[config.mk]
export PLATFORM = asap7
export DESIGN_NAME = sigmoid_act_pipe
export DESIGN_NICKNAME = d
export VERILOG_FILES = /design/src/rtl/sigmoid_act_pipe.sv
export SDC_FILE = /design/constraint.sdc
export NUM_CORES = 1
export LEC_CHECK = 0
export BUFFER_PORTS_ARGS = -buffer_cell BUFx2_ASAP7_75t_R
export CORE_ASPECT_RATIO = 0.7
export CORE_MARGIN = 1
export CORE_UTILIZATION = 55
export CORNER = TC
export CTS_CLUSTER_SIZE = 10
export DETAILED_ROUTE_END_ITERATION = 7
export PLACE_DENSITY = 0.76
export SLEW_MARGIN = 20
export SYNTH_ARGS = -nofsm -noshare
export SYNTH_HDL_FRONTEND = slang
export SYNTH_SLANG_ARGS = --single-unit
export TNS_END_PERCENT = 5
[constraint.sdc]
# times in ps, capacitances in fF
create_clock -name clk -period 400 [get_ports clk]
set_input_delay 60 -clock clk [delete_from_list [all_inputs] [get_ports clk]]
set_output_delay 60 -clock clk [all_outputs]
set_load 0.5 [all_outputs]
[src/rtl/sigmoid_act_pipe.sv]
// Pipelined sigmoid activation: signed fixed-point x in, sigmoid(x) as unsigned Q0.8 out.
// Elastic valid/ready pipeline with a single global advance; optional linear interpolation stage.
module sigmoid_act_pipe #(
  parameter int DATA_W = 16,
  parameter int FRAC_W = 8,
  parameter int INTERP = 0,
  parameter int TAG_W  = 4
) (
  input  logic              clk,
  input  logic              rst,
  input  logic              in_valid,
  output logic              in_ready,
  input  logic [DATA_W-1:0] in_x,
  input  logic [TAG_W-1:0]  in_tag,
  output logic              out_valid,
  input  logic              out_ready,
  output logic [15:0]       out_y,
  output logic [TAG_W-1:0]  out_tag
);

  localparam int FB  = FRAC_W - 4;
  localparam int FBW = (FB > 0) ? FB : 1;

  // round(256 * sigmoid(k/16)), clipped to 255, k = 0..96
  localparam logic [7:0] TBL [97] = '{
    8'd128, 8'd132, 8'd136, 8'd140, 8'd144, 8'd148, 8'd152, 8'd156,
    8'd159, 8'd163, 8'd167, 8'd170, 8'd174, 8'd177, 8'd181, 8'd184,
    8'd187, 8'd190, 8'd193, 8'd196, 8'd199, 8'd202, 8'd204, 8'd207,
    8'd209, 8'd212, 8'd214, 8'd216, 8'd218, 8'd220, 8'd222, 8'd224,
    8'd225, 8'd227, 8'd229, 8'd230, 8'd232, 8'd233, 8'd234, 8'd235,
    8'd237, 8'd238, 8'd239, 8'd240, 8'd241, 8'd241, 8'd242, 8'd243,
    8'd244, 8'd245, 8'd245, 8'd246, 8'd246, 8'd247, 8'd248, 8'd248,
    8'd248, 8'd249, 8'd249, 8'd250, 8'd250, 8'd250, 8'd251, 8'd251,
    8'd251, 8'd252, 8'd252, 8'd252, 8'd252, 8'd253, 8'd253, 8'd253,
    8'd253, 8'd253, 8'd254, 8'd254, 8'd254, 8'd254, 8'd254, 8'd254,
    8'd254, 8'd254, 8'd254, 8'd255, 8'd255, 8'd255, 8'd255, 8'd255,
    8'd255, 8'd255, 8'd255, 8'd255, 8'd255, 8'd255, 8'd255, 8'd255,
    8'd255
  };

  function automatic logic [7:0] lut(input logic [6:0] k, input logic sat);
    if (sat || (k > 7'd96)) lut = 8'd255;
    else                    lut = TBL[k];
  endfunction

  // Handshake: a beat moves on valid && ready at either port. Every stage
  // shifts together when adv is high; adv drops only while a result is held.
  logic adv;
  assign adv      = !(out_valid && !out_ready);
  assign in_ready = adv;

  logic [DATA_W:0] xe, a, idx_full;
  logic [FBW-1:0]  fr;

  always_comb begin
    xe       = {in_x[DATA_W-1], in_x};
    a        = in_x[DATA_W-1] ? -xe : xe;
    idx_full = a >> FB;
    fr       = '0;
    if (FB > 0) fr = a[FBW-1:0];
  end

  logic             s1_valid, s1_s, s1_sat;
  logic [6:0]       s1_idx;
  logic [FBW-1:0]   s1_fr;
  logic [TAG_W-1:0] s1_tag;

  always_ff @(posedge clk) begin
    if (rst) begin
      s1_valid <= 1'b0;
      s1_s     <= 1'b0;
      s1_sat   <= 1'b0;
      s1_idx   <= '0;
      s1_fr    <= '0;
      s1_tag   <= '0;
    end else if (adv) begin
      s1_valid <= in_valid;
      s1_s     <= in_x[DATA_W-1];
      s1_sat   <= (idx_full >= (DATA_W+1)'(96));
      s1_idx   <= idx_full[6:0];
      s1_fr    <= fr;
      s1_tag   <= in_tag;
    end
  end

  logic             fin_valid, fin_s;
  logic [7:0]       fin_p;
  logic [TAG_W-1:0] fin_tag;

  generate
    if (INTERP != 0) begin : g_interp
      logic             s2_valid, s2_s;
      logic [7:0]       s2_p, s2_q;
      logic [FBW-1:0]   s2_fr;
      logic [TAG_W-1:0] s2_tag;
      logic [7+FBW:0]   prod;

      always_ff @(posedge clk) begin
        if (rst) begin
          s2_valid <= 1'b0;
          s2_s     <= 1'b0;
          s2_p     <= '0;
          s2_q     <= '0;
          s2_fr    <= '0;
          s2_tag   <= '0;
        end else if (adv) begin
          s2_valid <= s1_valid;
          s2_s     <= s1_s;
          s2_p     <= lut(s1_idx, s1_sat);
          s2_q     <= lut(s1_idx + 7'd1, s1_sat);
          s2_fr    <= s1_fr;
          s2_tag   <= s1_tag;
        end
      end

      // Table is monotonic, so q - p never underflows and p + step <= q.
      always_comb begin
        prod = (8+FBW)'(s2_q - s2_p) * (8+FBW)'(s2_fr);
      end

      assign fin_valid = s2_valid;
      assign fin_s     = s2_s;
      assign fin_p     = s2_p + 8'(prod >> FB);
      assign fin_tag   = s2_tag;
    end else begin : g_direct
      logic unused_fr;
      assign unused_fr = ^s1_fr;
      assign fin_valid = s1_valid;
      assign fin_s     = s1_s;
      assign fin_p     = lut(s1_idx, s1_sat);
      assign fin_tag   = s1_tag;
    end
  endgenerate

  // Negative inputs use sigmoid(-x) = 1 - sigmoid(x); p >= 128 keeps 256 - p in 8 bits.
  always_ff @(posedge clk) begin
    if (rst) begin
      out_valid <= 1'b0;
      out_y     <= '0;
      out_tag   <= '0;
    end else if (adv) begin
      out_valid <= fin_valid;
      if (fin_valid) begin
        out_y   <= {8'h00, fin_s ? 8'(9'd256 - {1'b0, fin_p}) : fin_p};
        out_tag <= fin_tag;
      end
    end
  end

endmodule

### Yosys cells after proc, flatten, opt, wreduce, memory -nomap -nowiden

Memory sizes are Yosys's and may differ from the RTL's.
Cells that the tools add are included.

* bits in registers: 27
* latch bits: 0
* RAM bits: 0
* memory bits (read-only): 1024
* input port bits: 24
* logic and storage cells: 26
* memories kept: 1

* $add $sub $neg: 2
* $mul: 0
* div/mod/pow operators: 0
* magnitude comparators: 3
* eq/ne operators: 0
* shift operators: 0
* muxes and demuxes: 5
* bitwise gates (word level): 2
* reduce and logical (&&, ||, !) cells: 5

Memories
* (no name shown): words 128, width 8, rd ports 1, clocked after Yosys merged registers in 0, wr ports 0, RTL line 43 `else lut = TBL[k];`

Operators with widths (number)
* $mux 8: 4
* $mux 17: 1
* $neg 17->17: 1
* $ge 13x7->1 const B: 1
* $ge 8x8->1 const B: 1
* $not 7->8: 1
* $sub 1x8->8 const A: 1
* $gt 7x7->1 const B: 1
* $logic_not 1->1: 2
* $reduce_and 2->1: 1
* $logic_and 1x1->1: 1
* $logic_or 1x1->1: 1
* $not 1->1: 1

### Longest topological paths before layout

Gate-level depths: netlist of the first run.

* depth in word-level cells: 7
* gate-level depth with buffers: 9
* gate-level depth less buffers: 8

### Least setup slack after synthesis of the first run

Ideal clock, no wire load.

* kind: reg2reg
* from: reg s1_idx[4]
* to: reg out_y[7]
* setup time: 20.1 ps
* arrival time: 325.5 ps
* required time: 379.9 ps
* path slack: 54.4 ps
* cell stages (with the launch flop): 10
* period minus slack after synthesis: 345.6 ps
* path through: DFFHQNx1 BUFx3 INVx2 NAND2x1 AO21x1 AND5x1 OA31x2 AND5x1 OR3x1 OA211x2

* longest elaborated chain between the ends: 7
* elaborated cells between the ends (all ways): 9
* those cells by class: 1 x add/sub; 1 x order compare; 4 x mux; 1 x bitwise; 1 x reduce/logical; 1 x memory

RTL lines
* start: declaration: RTL line 64 `logic [6:0] s1_idx;`
* start signal: assignment: RTL line 80 `s1_idx <= idx_full[6:0];`
* $not 7->8 (not written as such): RTL line 43
* $mem_v2 128x8
* $mux 8 (not written as such) (2 in a row): RTL line 43
* $mux 8 (*): RTL line 42 `if (sat || (k > 7'd96)) lut = 8'd255;`
* $sub 1x8->8: RTL line 144 `out_y <= {8'h00, fin_s ? 8'(9'd256 - {1'b0, fin_p}) : fin_p};`
* $mux 8 (*): RTL line 144
* end signal: assignment: RTL line 144
* end: declaration: RTL line 17 `output logic [15:0] out_y,`

Every way passes the cells marked *; elsewhere a longest branch is shown, timed or not. The select of a mux whose other input is x is not followed.
A chain may end at the register's enable or synchronous reset.

### Worst setup path in the final report of the first run

* from: reg s1_idx[0]
* to: reg out_y[7]

Same word-level chain as after synthesis.

==> run summary, run 1 <==
status = completed
Setup Buffers After CTS = 0
clk slew on worst S/H paths = 45 ps
pin count of the biggest net entering global routing = 28
final critical-path required period = 383.7 ps
Fin Clk Skew = 4.684 ps
H-tree levels = 1
dpl cell area = 35.40 um2
YS warnings = 1
Synth Instances = 283
Root Driver = BUFx2
Slew headroom = 53.19%
CP Buf/Inv Count = 1
maximum clock path buffer count = 2
worst slew pin tran = 149.8 ps
share of cells above drive strength 1 = 40.89%
synth unique cells = 36
most common cell after layout, fill and taps aside = BUFx2
top cell type by total area after synthesis = DFFHQNx1
Final Hold Vio Count = 0
Async SR Flop Fraction = 0%
slowest library cell on the worst path = DFFHQNx1
Final period util = 95.94%
sequential share of power = 43.1%
Total GRT Usage = 8.572%
RSZ-0062 raised after global routing = no
CTS Sinks = 27
Worst setup SP type = register
Worst path max stage delay = 88 ps
io pins = 46
element type at the critical path end = register
leakage power = 0.02964 uW
Psw = 74.50 uW
Final ANT Viol Nets = 0
MaxCap Viol Count = 0
post-synth top area share = 24.39%
Die H = 8.409 um
WL final = 635 um
vias in the first global route = 2357
Rows = 23
drt drc = 0
HPWL after detailed placement = 492.3 um
Iteration-0 DRC Markers = 71
Critical Path Fanout Max = 12
maximum VDD drop = 0.001917 V
clock power share = 15.5%
IO Port Bufs = 37
CP Class = reg -> reg
Power Density = 6103 nW/um2
Design Area, Final = 35.69 um2
nets = 338
Avg WL per Cell = 1.769 um
Layout Cells excl Fill = 359
switching share of power = 34.20%
core area = 56.67 um2
CTS tree = built
DR WL M3 = 278 um
Req. time, crit path = 443 ps
CTS Buf Count = 3
Placer Congestion = 0.5783
DP Cell Count = 355
global route total overflow = 0
hold_ws = 22.47 ps
dpl ws = 22.02 ps
clock insertion delay at the later pin of the skew report = 51 ps
synthesized area per cell = 0.1141 um2
Fin Setup TNS = 0 ps
Die Span X = 11.16 um
cts hold-fix bufs = 0
die area = 93.81 um2
# setup viols final = 0
sequential-to-total area share from yosys stat = 24.39%
Resized cells post-CTS = 0
via total after detailed routing = 2635
Synth Flop Type = DFFHQNx1
M2 WL = 252 um
combinational share of power = 41.4%
WL M4 = 90 um
Int Pwr = 143.3 uW
setup ws final = 16.26 ps
most frequent cells in the layout = BUFx2, OA211x2, NAND2x1, DFFHQNx1, INVx1
Yosys reg bits = 27
CP Cell Sequence = INVx1 > NAND2x1 > OR3x1 > AND5x1 > OA31x2 > AND5x1 > OR3x1 > OA211x2
area growth from synthesis to layout = 10.57%
first-pass GRT wire length = 1068 um
main area contributors after synthesis = DFFHQNx1, OA211x2, NAND2x1
fmax = 2606 MHz
initial core utilization = 56.96%
Final Max Slew Viols = 0
CP delay by family, top = simple AND/OR/NAND/NOR gates
Hold/Removal Path Class = in -> reg
antenna cell count = 0
CP arrival = 427 ps
length of the first detailed-routing pass in iterations = 4
post-DR vias/cell = 7.340
Mapped Area = 32.28 um2
==> cell type report <==
class                      count  area, um2
tap                           46      1.341
timing repair buffer          47      3.689
sequential                    27      7.873
clock buffer                   4     0.2916
multi-input combinational    200      20.94
inverter                      27      1.210
fill                         312      20.98
tie                            8     0.3499
==> power groups by stage <==
stage | registers, uW | logic (uW) | clock network [uW]
4_1_cts | 93.9 | 89.8 | 34.0
6_report | 93.9 | 90.1 | 33.8
2_1_floorplan | 95.1 | 77.8 | 0
3_5_place_dp | 97.4 | 89.6 | 0
3_3_place_gp | 97.3 | 89.7 | 0
5_1_grt | 94.4 | 94.3 | 35.9
==> sequential cells by signal, indices dropped and copies added, names as in the netlist <==
| name | count |
|---|---|
| out_y | 8 |
| s1_idx | 7 |
| fin_s | 1 |
| fin_tag | 4 |
| s1_sat | 1 |
| out_tag | 4 |
| out_valid | 1 |
| fin_valid | 1 |
==> synth_stat cells, types with 2 or more instances <==
library cell  number
OA211x2           31
NAND2x1           29
DFFHQNx1          27
INVx1             25
BUFx2             22
OR3x1             19
AND3x1            18
OA21x2            16
AO21x1            12
AND2x2            11
NOR2x1             8
AOI21x1            7
OAI21x1            7
OR2x2              6
OR4x1              6
AO221x1            4
BUFx3              4
AND4x1             3
AND5x1             3
AO32x1             3
AOI211x1           3
XNOR2x2            3
INVx2              2
XOR2x2             2
==> metrics by stage <==
stage,total power [uW],utilization (%)
4_1_cts,217.6,62.98
6_report,217.8,62.98
5_1_grt,224.6,62.98
3_5_place_dp,187.0,62.46
3_3_place_gp,186.9,62.46
2_1_floorplan,172.9,-
==> worst paths after layout <==
kind	startpoint	end	slack, ps	cells past startpoint
setup / recovery	s1_idx[0]	out_y[7]	16	8
hold / removal	rst	out_valid	22	2
setup reg to reg	s1_idx[0]	out_y[7]	16	8
hold reg to reg	out_y[2]	out_y[2]	62	2
==> kinds of logic (layout without fill, tap and decap cells) <==
logic type,count (synthesis),count (layout),share of synthesized area (%)
AND/OR/NAND/NOR,106,106,29.86
AO/OA/AOI/OAI,89,89,32.52
buffers and inverters,55,78,10.61
flip-flops,27,27,24.39
XOR/XNOR,5,5,2.484
other,1,8,0.1355
==> metal layers <==
layer / track usage [%] / vias up / share of wire, %
M3: 15.55 / 199 / 44
M1: - / 1057 / -
M2: 20.96 / 1360 / 40
M6: 0 / 0 / 0
M5: 1.313 / 0 / 2.0
M7: 0 / - / 0
M4: 3.835 / 19 / 14
==> worst register-to-register path: cells and delay by family (launching register included) <==
family,cells,stage delay [ps]
flip-flops,1,88
buffers and inverters,1,56
AND/OR/NAND/NOR,5,164
AO/OA/AOI/OAI,2,67
Note: power is estimated with default switching activity, not from simulation.
==> run 2, diff against run 1 <==
--- a/config.mk
+++ b/config.mk
@@ -6,6 +6,7 @@
 export NUM_CORES = 1
 export LEC_CHECK = 0
 export BUFFER_PORTS_ARGS = -buffer_cell BUFx2_ASAP7_75t_R
+export CAP_MARGIN = 20
 export CORE_ASPECT_RATIO = 0.7
 export CORE_MARGIN = 1
 export CORE_UTILIZATION = 55
@@ -13,6 +14,7 @@
 export CTS_CLUSTER_SIZE = 10
 export DETAILED_ROUTE_END_ITERATION = 7
 export PLACE_DENSITY = 0.76
+export REMOVE_ABC_BUFFERS = 1
 export SLEW_MARGIN = 20
 export SYNTH_ARGS = -nofsm -noshare
 export SYNTH_HDL_FRONTEND = slang
==> run 2 against run 1 <==
  * Non-clock buffer count down 2
  * Count of clock-buffer cells in the layout did not move
  * Critical path depth grew 1
  * Design area increased by 0.53%
  * Power is 11% higher
  * Routed wire length decreased by 3.5%
  * Critical path type unchanged
==> run summary, run 2 (synthesis gave the netlist of run 1 again) <==
status = completed (unchanged)
Final ANT Viol Nets = 0 (unchanged)
most common cell after layout, fill and taps aside = BUFx2 (unchanged)
worst slew pin tran = 147.4 ps (was 149.8 ps)
CTS tree = built (unchanged)
Die Span X = 11.16 um (unchanged)
Critical Path Fanout Max = 24 (was 12)
via total after detailed routing = 2639 (was 2635)
hold_ws = 20.03 ps (was 22.47 ps)
CP Class = reg -> reg (unchanged)
CTS Buf Count = 3 (unchanged)
setup ws final = 19.08 ps (was 16.26 ps)
RSZ-0062 raised after global routing = no (unchanged)
Avg WL per Cell = 1.717 um (was 1.769 um)
element type at the critical path end = register (unchanged)
Fin Setup TNS = 0 ps (unchanged)
Req. time, crit path = 440 ps (was 443 ps)
clk slew on worst S/H paths = 50 ps (was 45 ps)
maximum clock path buffer count = 2 (unchanged)
area growth from synthesis to layout = 11.16% (was 10.57%)
Placer Congestion = 0.5608 (was 0.5783)
clock insertion delay at the later pin of the skew report = 54 ps (was 51 ps)
share of cells above drive strength 1 = 40.51% (was 40.89%)
post-DR vias/cell = 7.392 (was 7.340)
Top Registers = out_y x8, s1_idx x7 (unchanged)
leakage power = 0.03002 uW (was 0.02964 uW)
Iteration-0 DRC Markers = 69 (was 71)
final critical-path required period = 380.9 ps (was 383.7 ps)
HPWL after detailed placement = 465.1 um (was 492.3 um)
Final period util = 95.23% (was 95.94%)
io pins = 46 (unchanged)
Resized cells post-CTS = 0 (unchanged)
CP arrival = 421 ps (was 427 ps)
number of flip-flops in the largest register = 8 (unchanged)
Most flops, register = out_y (unchanged)
most frequent cells in the layout = BUFx2, OA211x2, NAND2x1, DFFHQNx1, INVx1 (unchanged)
H-tree levels = 1 (unchanged)
Final Max Slew Viols = 0 (unchanged)
Die H = 8.409 um (unchanged)
Setup Buffers After CTS = 0 (unchanged)
WL final = 613 um (was 635 um)
M2 WL = 252 um (unchanged)
cts hold-fix bufs = 0 (unchanged)
pin count of the biggest net entering global routing = 25 (was 28)
first-pass GRT wire length = 1022 um (was 1068 um)
Design Area, Final = 35.88 um2 (was 35.69 um2)
antenna cell count = 0 (unchanged)
Root Driver = BUFx2 (unchanged)
DR WL M3 = 273 um (was 278 um)
Slew headroom = 53.94% (was 53.19%)
initial core utilization = 56.96% (unchanged)
# setup viols final = 0 (unchanged)
vias in the first global route = 2343 (was 2357)
maximum VDD drop = 0.002635 V (was 0.001917 V)
dpl ws = 32.86 ps (was 22.02 ps)
core area = 56.67 um2 (unchanged)
Power Density = 6714 nW/um2 (was 6103 nW/um2)
Fin Clk Skew = 6.317 ps (was 4.684 ps)
dpl cell area = 35.23 um2 (was 35.40 um2)
Total GRT Usage = 8.141% (was 8.572%)
length of the first detailed-routing pass in iterations = 4 (unchanged)
drt drc = 0 (unchanged)
Rows = 23 (unchanged)
die area = 93.81 um2 (unchanged)
Final Hold Vio Count = 0 (unchanged)
fin util = 63.31% (was 62.98%)
fmax = 2625 MHz (was 2606 MHz)
CTS Sinks = 27 (unchanged)
IO Port Bufs = 37 (unchanged)
Hold/Removal Path Class = in -> reg (unchanged)
nets = 336 (was 338)
WL M4 = 67 um (was 90 um)
MaxCap Viol Count = 0 (unchanged)
global route total overflow = 0 (unchanged)
Worst setup SP type = register (unchanged)
[run 2: cell count changes in the layout (fill, tap and decap cells not counted), sizes merged]
cell  previous run  this run
BUF             51        49
[run 2: cell type report]
class | count | area [um2]
Clock buffer | 4 | 0.6561
Inverter | 27 | 1.210
Tie cell | 8 | 0.3499
Fill cell | 311 | 20.79
Timing Repair Buffer | 45 | 3.514
Tap cell | 46 | 1.341
Sequential cell | 27 | 7.873
Multi-Input combinational cell | 200 | 20.94
[run 2: per-stage QoR]
stage	power, uW	instances
detailed placement	185.7	353
finish	240.9	357
global route	247.2	357
floorplan	165.9	262
global placement	185.6	353
CTS	241.1	357
[run 2: worst max-delay path, cell delays in order, from the launching register on]
cell	delay, ps
DFFHQNx1	81
BUFx6f	36
AND3x1	34
AND3x1	33
OR3x1	21
AND2x2	21
OA31x2	41
AND5x1	47
OR3x1	19
OA211x2	26
[run 2: path summary, 6_finish.rpt]
path / cells after the start / slack (ps) / startpoint / to
setup reg to reg: 9 / 19 / s1_idx[3] / out_y[7]
hold / removal: 2 / 20 / rst / out_valid
hold reg to reg: 1 / 64 / fin_valid / out_valid
setup / recovery: 9 / 19 / s1_idx[3] / out_y[7]
[run 2: power breakdown]
part           switching (uW)  leakage (uW)  internal (uW)  total, uW
clock                    25.4      0.000921           32.5       58.0
combinational            44.4        0.0230           45.2       89.6
sequential               6.08       0.00611           87.2       93.3
total                    75.9        0.0300            165        241
[run 2: metal layers]
| layer | up-vias | share of wire (%) | track usage (%) |
|---|---|---|---|
| M1 | 1053 | - | - |
| M2 | 1381 | 41 | 19.80 |
| M3 | 181 | 45 | 14.76 |
| M4 | 24 | 11 | 2.801 |
| M5 | 0 | 3.1 | 2.344 |
| M6 | 0 | 0 | 0 |
| M7 | - | 0 | 0 |
